### config.mk
export PLATFORM = asap7
export DESIGN_NAME = pndes
export DESIGN_NICKNAME = d
export VERILOG_FILES = /design/src/rtl/pn_pkg.sv /design/src/rtl/pn_patdet.sv /design/src/rtl/pndes.sv
export SDC_FILE = /design/constraint.sdc
export NUM_CORES = 1
export LEC_CHECK = 0
export BUFFER_PORTS_ARGS = -buffer_cell BUFx2_ASAP7_75t_R
export CORE_ASPECT_RATIO = 0.7
export CORE_MARGIN = 1.2
export CORE_UTILIZATION = 25
export CORNER = TC
export CTS_CLUSTER_SIZE = 40
export DETAILED_ROUTE_END_ITERATION = 10
export GPL_ROUTABILITY_DRIVEN = 0
export PLACE_DENSITY = 0.52
export SLEW_MARGIN = 25
export SYNTH_ARGS = -nofsm -noshare
export SYNTH_HDL_FRONTEND = slang
export SYNTH_SLANG_ARGS = --single-unit
### constraint.sdc
# times in ps, capacitances in fF
create_clock -name clk_i -period 340 [get_ports clk_i]
set_input_delay 17 -clock clk_i [delete_from_list [all_inputs] [get_ports clk_i]]
set_output_delay 17 -clock clk_i [all_outputs]
set_load 2 [all_outputs]
### src/rtl/pn_pkg.sv
// rtl/pn_pkg.sv - constants and state encoding shared by the packet serializer and deserializer
package pn_pkg;

  localparam int unsigned PN_DW = 32;
  localparam int unsigned PN_LW = 5;
  localparam logic [3:0]  PN_HEADER = 4'b1101;
  localparam logic [3:0]  PN_FOOTER = 4'b0101;

  typedef enum logic [1:0] {
    HUNT = 2'b00,
    DATA = 2'b01,
    FOOT = 2'b10
  } pn_state_e;

endpackage

### src/rtl/pn_patdet.sv
// rtl/pn_patdet.sv - 4-bit serial window with combinational match against a fixed pattern
module pn_patdet #(
  parameter logic [3:0] PAT = 4'b0000
) (
  input  logic clk_i,
  input  logic rst_ni,
  input  logic clr_i,
  input  logic en_i,
  input  logic dat_i,
  output logic hit_o
);

  logic [3:0] win_q;

  // The match includes the bit on the line now, so a hit lands on the edge that samples it.
  assign hit_o = ({win_q[2:0], dat_i} == PAT);

  always_ff @(posedge clk_i) begin
    if (!rst_ni) begin
      win_q <= '0;
    end else if (clr_i) begin
      win_q <= '0;
    end else if (en_i) begin
      win_q <= {win_q[2:0], dat_i};
    end
  end

endmodule

### src/rtl/pndes.sv
// rtl/pndes.sv - serial packet deserializer: header hunt, MSB-first payload capture, footer check
module pndes
  import pn_pkg::*;
#(
  parameter int unsigned    DW     = PN_DW,
  parameter int unsigned    LW     = PN_LW,
  parameter logic [3:0]     HEADER = PN_HEADER,
  parameter logic [3:0]     FOOTER = PN_FOOTER
) (
  input  logic          clk_i,
  input  logic          rst_ni,
  input  logic          dat_i,
  input  logic [LW-1:0] len_i,
  output logic [DW-1:0] dat_o,
  output logic [LW-1:0] len_o,
  output logic          vld_o,
  output logic          err_o,
  output logic          busy_o
);

  localparam logic [LW-1:0] TOP = LW'(DW - 1);
  localparam logic [LW-1:0] FOOT_CNT = LW'(3);

  pn_state_e     state_q, state_d;
  logic [LW-1:0] cnt_q, cnt_d;
  logic [LW-1:0] len_q;
  logic [DW-1:0] cap_q;
  logic [DW-1:0] dat_q;
  logic [LW-1:0] len_out_q;
  logic          vld_q, err_q;
  logic          hdr_hit, ftr_hit;
  logic          start, foot_done, win_clr;
  logic [LW-1:0] idx;

  pn_patdet #(.PAT(HEADER)) u_hdr (
    .clk_i (clk_i),
    .rst_ni(rst_ni),
    .clr_i (win_clr),
    .en_i  (state_q == HUNT),
    .dat_i (dat_i),
    .hit_o (hdr_hit)
  );

  // Footer window is always refilled with 4 fresh bits before the compare, so it never needs clearing.
  pn_patdet #(.PAT(FOOTER)) u_ftr (
    .clk_i (clk_i),
    .rst_ni(rst_ni),
    .clr_i (1'b0),
    .en_i  (state_q == FOOT),
    .dat_i (dat_i),
    .hit_o (ftr_hit)
  );

  // Payload bit k lands at DW-1-k; k is recovered from the down-counter.
  assign idx = TOP - (len_q - cnt_q);

  always_ff @(posedge clk_i) begin
    if (!rst_ni) begin
      state_q <= HUNT;
      cnt_q   <= '0;
    end else begin
      state_q <= state_d;
      cnt_q   <= cnt_d;
    end
  end

  always_comb begin
    state_d   = state_q;
    cnt_d     = cnt_q;
    start     = 1'b0;
    foot_done = 1'b0;
    win_clr   = 1'b0;
    case (state_q)
      HUNT: begin
        if (hdr_hit) begin
          start = 1'b1;
          if (len_i != '0) begin
            state_d = DATA;
            cnt_d   = len_i;
          end else begin
            state_d = FOOT;
            cnt_d   = FOOT_CNT;
          end
        end
      end
      DATA: begin
        cnt_d = cnt_q - 1'b1;
        if (cnt_q == LW'(1)) begin
          state_d = FOOT;
          cnt_d   = FOOT_CNT;
        end
      end
      FOOT: begin
        cnt_d = cnt_q - 1'b1;
        if (cnt_q == '0) begin
          foot_done = 1'b1;
          win_clr   = 1'b1;
          state_d   = HUNT;
          cnt_d     = '0;
        end
      end
      default: begin
        state_d = HUNT;
        cnt_d   = '0;
      end
    endcase
  end

  always_ff @(posedge clk_i) begin
    if (!rst_ni) begin
      len_q     <= '0;
      cap_q     <= '0;
      dat_q     <= '0;
      len_out_q <= '0;
      vld_q     <= 1'b0;
      err_q     <= 1'b0;
    end else begin
      vld_q <= foot_done & ftr_hit;
      err_q <= foot_done & ~ftr_hit;
      if (start) begin
        len_q <= len_i;
        cap_q <= '0;
      end
      if (state_q == DATA) begin
        cap_q[idx] <= dat_i;
      end
      if (foot_done && ftr_hit) begin
        dat_q     <= cap_q;
        len_out_q <= len_q;
      end
    end
  end

  assign dat_o  = dat_q;
  assign len_o  = len_out_q;
  assign vld_o  = vld_q;
  assign err_o  = err_q;
  assign busy_o = (state_q == DATA) || (state_q == FOOT);

endmodule
==> results.json, run 1 <==
{
  "wl_per_cell_um": 1.88,
  "hold_end": "vld_o",
  "min_path_type": "input port to flip-flop",
  "yosys.area_share.simple_pct": 23.2,
  "pre_cts_ws_ps": -45.2,
  "ys_seq_area_share_pct": 40.3,
  "dp_hpwl_um": 907,
  "instances_no_fill": 666,
  "ios": 48,
  "wl_m4_um": 73,
  "synth.area.top_cells": "DFFHQNx1 (40%), OA211x2 (11%), NAND2x1 (7.9%), INVx1 (6.1%), AOI211x1 (5.2%)",
  "syn_area_um2": 64.3,
  "area_delta_synth_final_pct": 14.3,
  "grt_overflow": 0,
  "cts_htree_levels": 3,
  "synth_compound_area_share_pct": 21.7,
  "crit_path_max_fanout": 4,
  "async_flop_share_pct": 0,
  "clk_pin_slew_worst_paths_ps": 27,
  "power_mw": 0.699,
  "rsz0062_at_grt": "yes",
  "setup_violations": 32,
  "fmax_mhz": 2780,
  "synth_xor_area_share_pct": 2.27,
  "drt-total-wl_um": 1250,
  "crit-reg2reg-launch": "cnt_q[0]",
  "num_rows": 49,
  "clk_latency_ps": 66,
  "irDropWorstVdd_mv": 2.94,
  "fin_ws_ps": -19.1,
  "path_cells": "INVx5 > NAND2x2 > FAx1 > INVx1 > FAx1 > XNOR2x1 > XNOR2x2 > NOR2x1 > BUFx6f > NAND2x2 > OA211x2 > AO21x2",
  "initial_core_util_pct": 25.4,
  "slowest_delay_ps": 69,
  "io_buffers": 47,
  "post_drt_via_cell_ratio": 6.45,
  "drc": 0,
  "first_global_vias": 4060,
  "die_h_um": 15.8,
  "grt_max_degree": 64,
  "hold_viol": 0,
  "p_per_area_mw_per_mm2": 9500,
  "syn_area_per_cell_um2": 0.128,
  "cts.sinks": 89,
  "synth_cells": 501,
  "synth_comb_area_leader": "simple AND/OR/NAND/NOR gates",
  "ff2ff_path_depth": 12,
  "synth_top_area_share_pct": 40.3,
  "dr.pass1.iters": 3,
  "crit_path_start_kind": "flip-flop",
  "timing.final.crit_share_pct": 106,
  "critPathCaptureType": "flip-flop",
  "n_antenna_cell": 0,
  "netlist-cell-type-count": 37,
  "numCtsBuffers": 9,
  "p_leak_nw": 76.0,
  "hold-path-cell-count": 3,
  "ff2ff_setup_slack_ps": -19,
  "drive_gt1_share_pct": 43.0,
  "relSlewSlack_pct": 58.6,
  "critPathKind": "flip-flop to flip-flop",
  "tightestPinTransition_ps": 132,
  "crit_slowest_cell": "DFFHQNx1",
  "drv_slew": 0,
  "worstReg2RegEnd": "cap_q[2]",
  "wl_m2_um": 570,
  "wl_m3_um": 579,
  "cts_tree": "done",
  "clock_path_buffers": 2,
  "cts-root-buf": "BUFx4",
  "dp.cells": 633,
  "drtAntennaViolNets": 0,
  "hp-start": "rst_ni",
  "synth_ff_type": "DFFHQNx1",
  "initialDrtViolationCount": 113,
  "finalCriticalPeriod_ps": 359,
  "synth.largest_area_cell": "DFFHQNx1",
  "die_area_um2": 341,
  "fin_worst_skew_ps": 4.44,
  "outcome": "finished with violations",
  "drv_cap": 0,
  "num_vias": 4295,
  "violations": "negative setup slack",
  "track_usage_pct": 4.59,
  "syn-num-nets": 511,
  "grt_pass1_wl_um": 2000,
  "yosysWarnings": 1,
  "fp.dieW_um": 21.6,
  "nNetsFinal": 574,
  "worstPathArrival_ps": 421,
  "core-area_um2": 253,
  "yosys_register_bits": 89,
  "critPathRequiredTime_ps": 402,
  "synth_fa_ha_area_share_pct": 1.04
}
==> layer usage <==
metal | up-vias | share of wire (%) | track usage (%)
M3 | 142 | 46 | 8.61
M6 | 0 | 0 | 0
M2 | 2335 | 45 | 10.9
M5 | 0 | 2.4 | 1.23
M1 | 1773 | - | -
M4 | 45 | 5.8 | 1.67
M7 | - | 0 | 0
==> cells by family after synthesis <==
family | count (synthesis)
buf+inv | 123
flops | 89
compound gates | 113
xor+xnor | 9
fa+ha+maj | 4
simple gates | 163
==> critical path, delay by kind of cell, from the launching register on <==
kind | cells | cell delay, ps
adder cells (fa/ha/maj) | 2 | 56
flip-flops | 1 | 69
AND/OR/NAND/NOR | 3 | 39
AO/OA/AOI/OAI | 2 | 60
XOR/XNOR | 2 | 73
buffers and inverters | 3 | 57
==> sequential cells by signal (all words and copies together), names as in the netlist <==
register,count
cap_q,32
cnt_q,5
dat_o,32
err_o,1
len_o,5
len_q,5
state_q,2
u_ftr.win_q,3
u_hdr.win_q,3
vld_o,1
==> timing repair <==
item                                    in CTS  in global routing
setup buffers                                3                  2
cloned                                       0                  0
endpoints found under the setup margin      32                 32
hold buffers                                10                  3
pin swaps                                   14                 12
hold endpoints to repair                    10                  3
resized for setup                            6                  3
==> power by group <==
| group | total (mW) | switching [mW] | internal, mW |
|---|---|---|---|
| combinational | 0.181 | 0.106 | 0.0753 |
| sequential | 0.320 | 0.00535 | 0.314 |
| clock | 0.198 | 0.108 | 0.0897 |
| total | 0.699 | 0.219 | 0.479 |
==> cells in the mapped netlist (6+ instances only) <==
cell type,instances
NAND2x1,58
OA211x2,60
AO21x2,11
AOI211x1,19
NOR2x1,12
AO21x1,9
BUFx2,15
AND4x1,11
DFFHQNx1,89
OR3x1,6
AND2x2,19
OR2x2,19
AND3x1,28
INVx1,90
==> through the flow <==
step | instance area (um2) | utilization (%) | setup TNS (ps) | hold slack (ps)
after global routing | 73.5 | 29.1 | -918 | 6.93
after floorplan | 64.9 | - | -535 | 35.4
after global placement | 69.8 | 27.6 | -724 | 57.5
after CTS | 72.9 | 28.8 | -683 | 0.00771
after detailed placement | 69.8 | 27.6 | -776 | 57.8
final | 73.5 | 29.1 | -480 | 7.09
==> final cells by class <==
| class | count | area [um2] |
|---|---|---|
| clock buffer | 12 | 1.55 |
| clock inverter | 3 | 0.262 |
| fill | 1166 | 179 |
| inverter | 93 | 4.17 |
| multi-input combinational | 289 | 32.0 |
| sequential | 89 | 26.0 |
| tap | 98 | 2.86 |
| timing repair buffer | 82 | 6.77 |
==> worst max path at each step <==
stage | to | slack (ps) | startpoint | cells past startpoint
after floorplan | cap_q[0] | -36 | cnt_q[0] | 12
after global placement | cap_q[11] | -44 | cnt_q[0] | 9
after detailed placement | cap_q[11] | -45 | cnt_q[0] | 9
after CTS | cap_q[16] | -29 | cnt_q[0] | 11
after global routing | cap_q[16] | -34 | cnt_q[0] | 11
final | cap_q[2] | -19 | cnt_q[0] | 12
==> cells in the final DEF, fill, tap and decap left out, types with 10 or more instances in the layout <==
master	n
AND2x2	12
NOR2x1	11
INVx1	89
AOI211x1	19
AND3x1	28
NAND2x1	51
OA211x2	60
NAND2x2	10
DFFHQNx1	89
BUFx2	61
BUFx3	14
AO21x2	11
OR2x2	19
Note: power is estimated with default switching activity, not from simulation.
==> run 2, diff against run 1 <==
--- a/config.mk
+++ b/config.mk
@@ -5,6 +5,7 @@
 export SDC_FILE = /design/constraint.sdc
 export NUM_CORES = 1
 export LEC_CHECK = 0
+export ABC_AREA = 1
 export BUFFER_PORTS_ARGS = -buffer_cell BUFx2_ASAP7_75t_R
 export CORE_ASPECT_RATIO = 0.7
 export CORE_MARGIN = 1.2
==> run 2 against run 1 <==
  * The run now ends clean
  * Core utilization is 0.29 points lower
  * Fmax up 9.0%
  * Non-clock buffer count rose by 3
  * Global-route usage is 0.22 points higher
  * Area after synthesis rose by 10%
  * Clock skew rose by 0.51 ps
  * Via count up 5.9%
  * Highest routed layer unchanged
==> results.json, run 2 <==
{
  "synth_cells": 566,
  "tightestPinTransition_ps": 159,
  "fin_worst_skew_ps": 4.95,
  "synth_top_area_share_pct": 36.6,
  "timing.final.crit_share_pct": 96.9,
  "cts-root-buf": "BUFx4",
  "drv_slew": 0,
  "grt_max_degree": 47,
  "critPathRequiredTime_ps": 393,
  "fp.dieW_um": 22.5,
  "clk_latency_ps": 67,
  "fmax_mhz": 3040,
  "wl_per_cell_um": 1.94,
  "crit_path_max_fanout": 8,
  "switching_power_mw": 0.327,
  "drtAntennaViolNets": 0,
  "synth.area.top_cells": "DFFHQNx1 (37%), OA21x2 (8.1%), NAND3x1 (7.2%), OAI21x1 (6.1%), INVx1 (5.6%)",
  "hp-start": "len_i[3]",
  "hold-path-cell-count": 5,
  "cts_tree": "done",
  "power_frac_clock_pct": 22.3,
  "relSlewSlack_pct": 50.3,
  "post_drt_via_cell_ratio": 6.24,
  "die_h_um": 16.5,
  "ios": 48,
  "drv_cap": 0,
  "synth_ff_type": "DFFHQNx1",
  "num_rows": 51,
  "place_area_um2": 77.2,
  "worstPathArrival_ps": 382,
  "hold_viol": 0,
  "rsz0062_at_grt": "yes",
  "crit_path_start_kind": "flip-flop",
  "area_delta_synth_final_pct": 12.3,
  "netlist-cell-type-count": 32,
  "grt_overflow": 0,
  "drive_gt1_share_pct": 36.7,
  "finalCriticalPeriod_ps": 329,
  "irDropWorstVdd_mv": 3.14,
  "ys_seq_area_share_pct": 36.6,
  "syn-num-nets": 576,
  "nNetsFinal": 633,
  "drc": 0,
  "p_per_area_mw_per_mm2": 10700,
  "synth.largest_area_cell": "DFFHQNx1",
  "hold_end": "cnt_q[3]",
  "die_area_um2": 372,
  "switching_share_pct": 38.4,
  "crit-reg2reg-launch": "cnt_q[0]",
  "n_antenna_cell": 0,
  "io_buffers": 47,
  "final_area_um2": 79.6,
  "critPathKind": "flip-flop to flip-flop",
  "initial_core_util_pct": 25.6,
  "critPathCaptureType": "flip-flop",
  "min_path_type": "input port to flip-flop",
  "synth_most_common_cell": "INVx1",
  "netlist_top_cells_count": "INVx1 (91), DFFHQNx1 (89), OA21x2 (56)",
  "ff2ff_setup_slack_ps": 11,
  "first_global_vias": 4109,
  "track_usage_pct": 4.80,
  "p_comb_share_pct": 39.1,
  "p_leak_nw": 80.0,
  "async_flop_share_pct": 0,
  "numCtsBuffers": 9,
  "clock_path_buffers": 2,
  "drt-total-wl_um": 1410,
  "setup_violations": 0,
  "pwr-share-seq_pct": 38.6,
  "hold_slack_ps": 7.70,
  "worstReg2RegEnd": "cap_q[19]",
  "core-area_um2": 277,
  "clk_pin_slew_worst_paths_ps": 26,
  "nFillCells": 1273,
  "post_cts_resized": 0,
  "cellInternalPower_mw": 0.524,
  "dp_hpwl_um": 1020,
  "yosysWarnings": 1,
  "num_vias": 4548,
  "grt_pass1_wl_um": 2230,
  "multiInputGateArea_um2": 37.4,
  "outcome": "finished, final reports clean",
  "seq_area_um2": 26.0,
  "initialDrtViolationCount": 61,
  "ff2ff_path_depth": 12,
  "syn_area_um2": 70.9,
  "dr.pass1.iters": 3,
  "yosys_register_bits": 89,
  "cts_htree_levels": 3,
  "final_cell_mix": "INVx1 (89), DFFHQNx1 (89), BUFx2 (57), OA21x2 (56), NAND2x1 (38)",
  "cts.sinks": 89,
  "syn_area_per_cell_um2": 0.125
}
## run 2: worst max-delay path by stage
stage,startpoint,endpoint,slack (ps),depth (start not counted)
2_1_floorplan,cnt_q[0],cap_q[19],-18,12
3_3_place_gp,cnt_q[0],cap_q[5],8,12
3_5_place_dp,cnt_q[0],cap_q[23],5,12
4_1_cts,cnt_q[0],cap_q[23],4,12
5_1_grt,cnt_q[0],cap_q[19],-1,12
6_report,cnt_q[0],cap_q[19],11,12
## run 2: through the flow
stage / setup WS, ps / std cells / total power [mW] / utilization (%) / setup TNS (ps)
floorplan: -17.9 / 566 / 0.643 / - / -383
global route: -1.47 / 729 / 0.880 / 28.8 / -2.51
CTS: 4.39 / 727 / 0.860 / 28.7 / 0
detailed placement: 4.51 / 705 / 0.675 / 27.9 / 0
global placement: 7.94 / 705 / 0.675 / 27.9 / 0
finish: 10.5 / 729 / 0.851 / 28.8 / 0
## run 2: cell families (layout without fill, tap and decap cells)
group / count (synthesis) / count (layout) / synth area share, %
AOI/OAI and AO/OA: 157 / 157 / 23.8
xor gates and xnor gates: 8 / 8 / 1.81
adders and majority gates: 2 / 2 / 0.576
buffers and inverters: 134 / 195 / 10.9
DFF: 89 / 89 / 36.6
and+or+nand+nor: 176 / 176 / 26.3
## run 2: timing repair
item	4_1_cts	5_1_grt
setup endpoints to repair	0	17
endpoints found under the hold margin	8	2
setup buffers	0	0
hold buffers	7	2
## run 2: worst max-delay path, stage by stage, from the launching register on
cell	delay, ps
DFFHQNx1	67
INVx4	11
NAND2x2	12
FAx1	23
INVx1	26
FAx1	23
XOR2x2	46
INVx2	12
AOI21x1	17
BUFx6f	26
NAND3x1	14
AND2x2	25
NOR2x1	10
## run 2: area by class of cell
class / instances / share of cell area, %
Sequential cell: 89 / 32.6
Tap cell: 102 / 3.74
Clock inverter: 1 / 0.0916
Clock buffer: 14 / 2.05
Multi-Input combinational cell: 343 / 47.0
Inverter: 95 / 5.48
Timing Repair Buffer: 85 / 9.05
## run 2: metal layers
layer / vias to the layer above / global-route usage (%) / share of wire, % / routed length (um)
M5: 0 / 1.08 / 2.1 / 29
M7: - / 0 / 0 / 0
M1: 1893 / - / - / -
M3: 146 / 7.75 / 40 / 570
M4: 34 / 2.04 / 6.1 / 86
M2: 2475 / 12.7 / 51 / 724
M6: 0 / 0 / 0 / 0
## run 2: power groups by stage
stage | registers, mW | logic, mW | clock network, mW
floorplan | 0.343 | 0.300 | 0
global placement | 0.342 | 0.332 | 0
detailed placement | 0.342 | 0.332 | 0
CTS | 0.329 | 0.334 | 0.197
global route | 0.329 | 0.345 | 0.205
finish | 0.329 | 0.333 | 0.190
==> run 3, diff against run 2 <==
--- a/config.mk
+++ b/config.mk
@@ -11,6 +11,7 @@
 export CORE_MARGIN = 1.2
 export CORE_UTILIZATION = 25
 export CORNER = TC
+export CTS_BUF_LIST = BUFx4_ASAP7_75t_R BUFx8_ASAP7_75t_R BUFx16f_ASAP7_75t_R
 export CTS_CLUSTER_SIZE = 40
 export DETAILED_ROUTE_END_ITERATION = 10
 export GPL_ROUTABILITY_DRIVEN = 0
==> run 3 against run 2 <==
  * Critical path type unchanged
  * Clock power fell by 6%
  * Count of clock-buffer cells in the layout fell by 2
  * Register-to-register slack is essentially flat
==> results.json, run 3 (same netlist as run 2, synthesis figures left out) <==
{
  "hp-start": "len_i[1]",
  "place_area_um2": 77.2,
  "die_area_um2": 372,
  "core-area_um2": 277,
  "finalCriticalPeriod_ps": 329,
  "fp.dieW_um": 22.5,
  "drive_gt1_share_pct": 36.8,
  "clock_path_buffers": 2,
  "drv_slew": 0,
  "p_per_area_mw_per_mm2": 10600,
  "grt_overflow": 0,
  "first_global_vias": 4089,
  "post_drt_via_cell_ratio": 6.23,
  "num_vias": 4545,
  "setup_violations": 0,
  "final_cell_mix": "DFFHQNx1 (89), INVx1 (88), OA21x2 (56), BUFx2 (56), NAND2x1 (38)",
  "cts_tree": "done",
  "grt_max_degree": 47,
  "final_area_um2": 79.5,
  "irDropWorstVdd_mv": 3.11,
  "hold-path-cell-count": 5,
  "crit_path_max_fanout": 8,
  "track_usage_pct": 4.81,
  "io_buffers": 47,
  "mostFrequentLayoutCell": "DFFHQNx1",
  "ff2ff_path_depth": 12,
  "drv_cap": 0,
  "hold_viol": 0,
  "drt-total-wl_um": 1420,
  "power_mw": 0.841,
  "initialDrtViolationCount": 59,
  "rsz0062_at_grt": "yes",
  "critPathRequiredTime_ps": 393,
  "worstSetupStartpoint": "cnt_q[0]",
  "grt_pass1_wl_um": 2220,
  "die_h_um": 16.5,
  "numCtsBuffers": 9,
  "dr.pass1.iters": 4,
  "worstReg2RegEnd": "cap_q[19]",
  "timing.final.crit_share_pct": 96.8,
  "relSlewSlack_pct": 49.3,
  "cts-root-buf": "BUFx4",
  "cts_setup_buffers": 0,
  "area_delta_synth_final_pct": 12.1,
  "outcome": "finished, final reports clean",
  "crit-reg2reg-launch": "cnt_q[0]",
  "cts_htree_levels": 3,
  "nNetsFinal": 633,
  "ios": 48,
  "critPathKind": "flip-flop to flip-flop",
  "tightestPinTransition_ps": 162,
  "clk_latency_ps": 67,
  "drtAntennaViolNets": 0,
  "dp_hpwl_um": 1020,
  "critPathCaptureType": "flip-flop",
  "min_path_type": "input port to flip-flop",
  "wl_per_cell_um": 1.94,
  "worstPathArrival_ps": 382,
  "p_leak_nw": 79.8,
  "fmax_mhz": 3040,
  "initial_core_util_pct": 25.6,
  "fin_worst_skew_ps": 5.15,
  "crit_path_start_kind": "flip-flop",
  "drc": 0,
  "hold_end": "len_q[1]",
  "num_rows": 51,
  "hold_slack_ps": 11.0,
  "n_antenna_cell": 0,
  "cts.sinks": 89,
  "fin_util_pct": 28.7,
  "clk_pin_slew_worst_paths_ps": 28,
  "final.setup.tns_ps": 0,
  "ff2ff_setup_slack_ps": 11
}
==> run 3: critical path: stages, from the launching register on <==
cell	delay [ps]
DFFHQNx1	67
INVx4	11
NAND2x2	12
FAx1	23
INVx1	26
FAx1	23
XOR2x2	46
INVx2	12
AOI21x1	17
BUFx6f	26
NAND3x1	14
AND2x2	25
NOR2x1	10
==> run 3: worst max-delay path by stage <==
stage	cells after the start	slack (ps)	end
3_5_place_dp	12	5	cap_q[23]
3_3_place_gp	12	8	cap_q[5]
5_1_grt	12	-1	cap_q[19]
4_1_cts	12	4	cap_q[23]
6_report	12	11	cap_q[19]
2_1_floorplan	12	-18	cap_q[19]
==> run 3: metrics by stage <==
| stage | setup slack, ps | instances |
|---|---|---|
| floorplan | -17.9 | 566 |
| global placement | 7.94 | 705 |
| detailed placement | 4.51 | 705 |
| CTS | 4.26 | 726 |
| global route | -1.02 | 729 |
| finish | 10.9 | 729 |
==> run 3: final cells by class <==
type	count	area, um2
fillers	1277	197
multi-input cells	343	37.4
flip-flops and latches	89	26.0
repair buffers	85	7.20
inverters	95	4.37
well taps	102	2.97
clock buffers	12	1.37
clock inverters	3	0.190
==> run 3: repair_timing <==
item	4_1_cts	5_1_grt
endpoints found under the hold margin	8	3
gates resized for setup	0	1
endpoints found under the setup margin	0	17
hold buffers	6	3
==> run 3: power breakdown <==
group / switching (mW) / total, mW / internal [mW]
Clock: 0.104 / 0.179 / 0.0752
Sequential: 0.00742 / 0.329 / 0.321
Combinational: 0.217 / 0.333 / 0.116
==> run 3: routing by layer <==
metal,part of all wire (%),wire [um],vias to the layer above,global-route usage (%)
M7,0,0,-,0
M6,0,0,0,0
M5,2.0,29,0,1.11
M4,6.4,90,34,2.04
M3,40,565,149,7.66
M2,52,731,2469,12.8
M1,-,-,1893,-
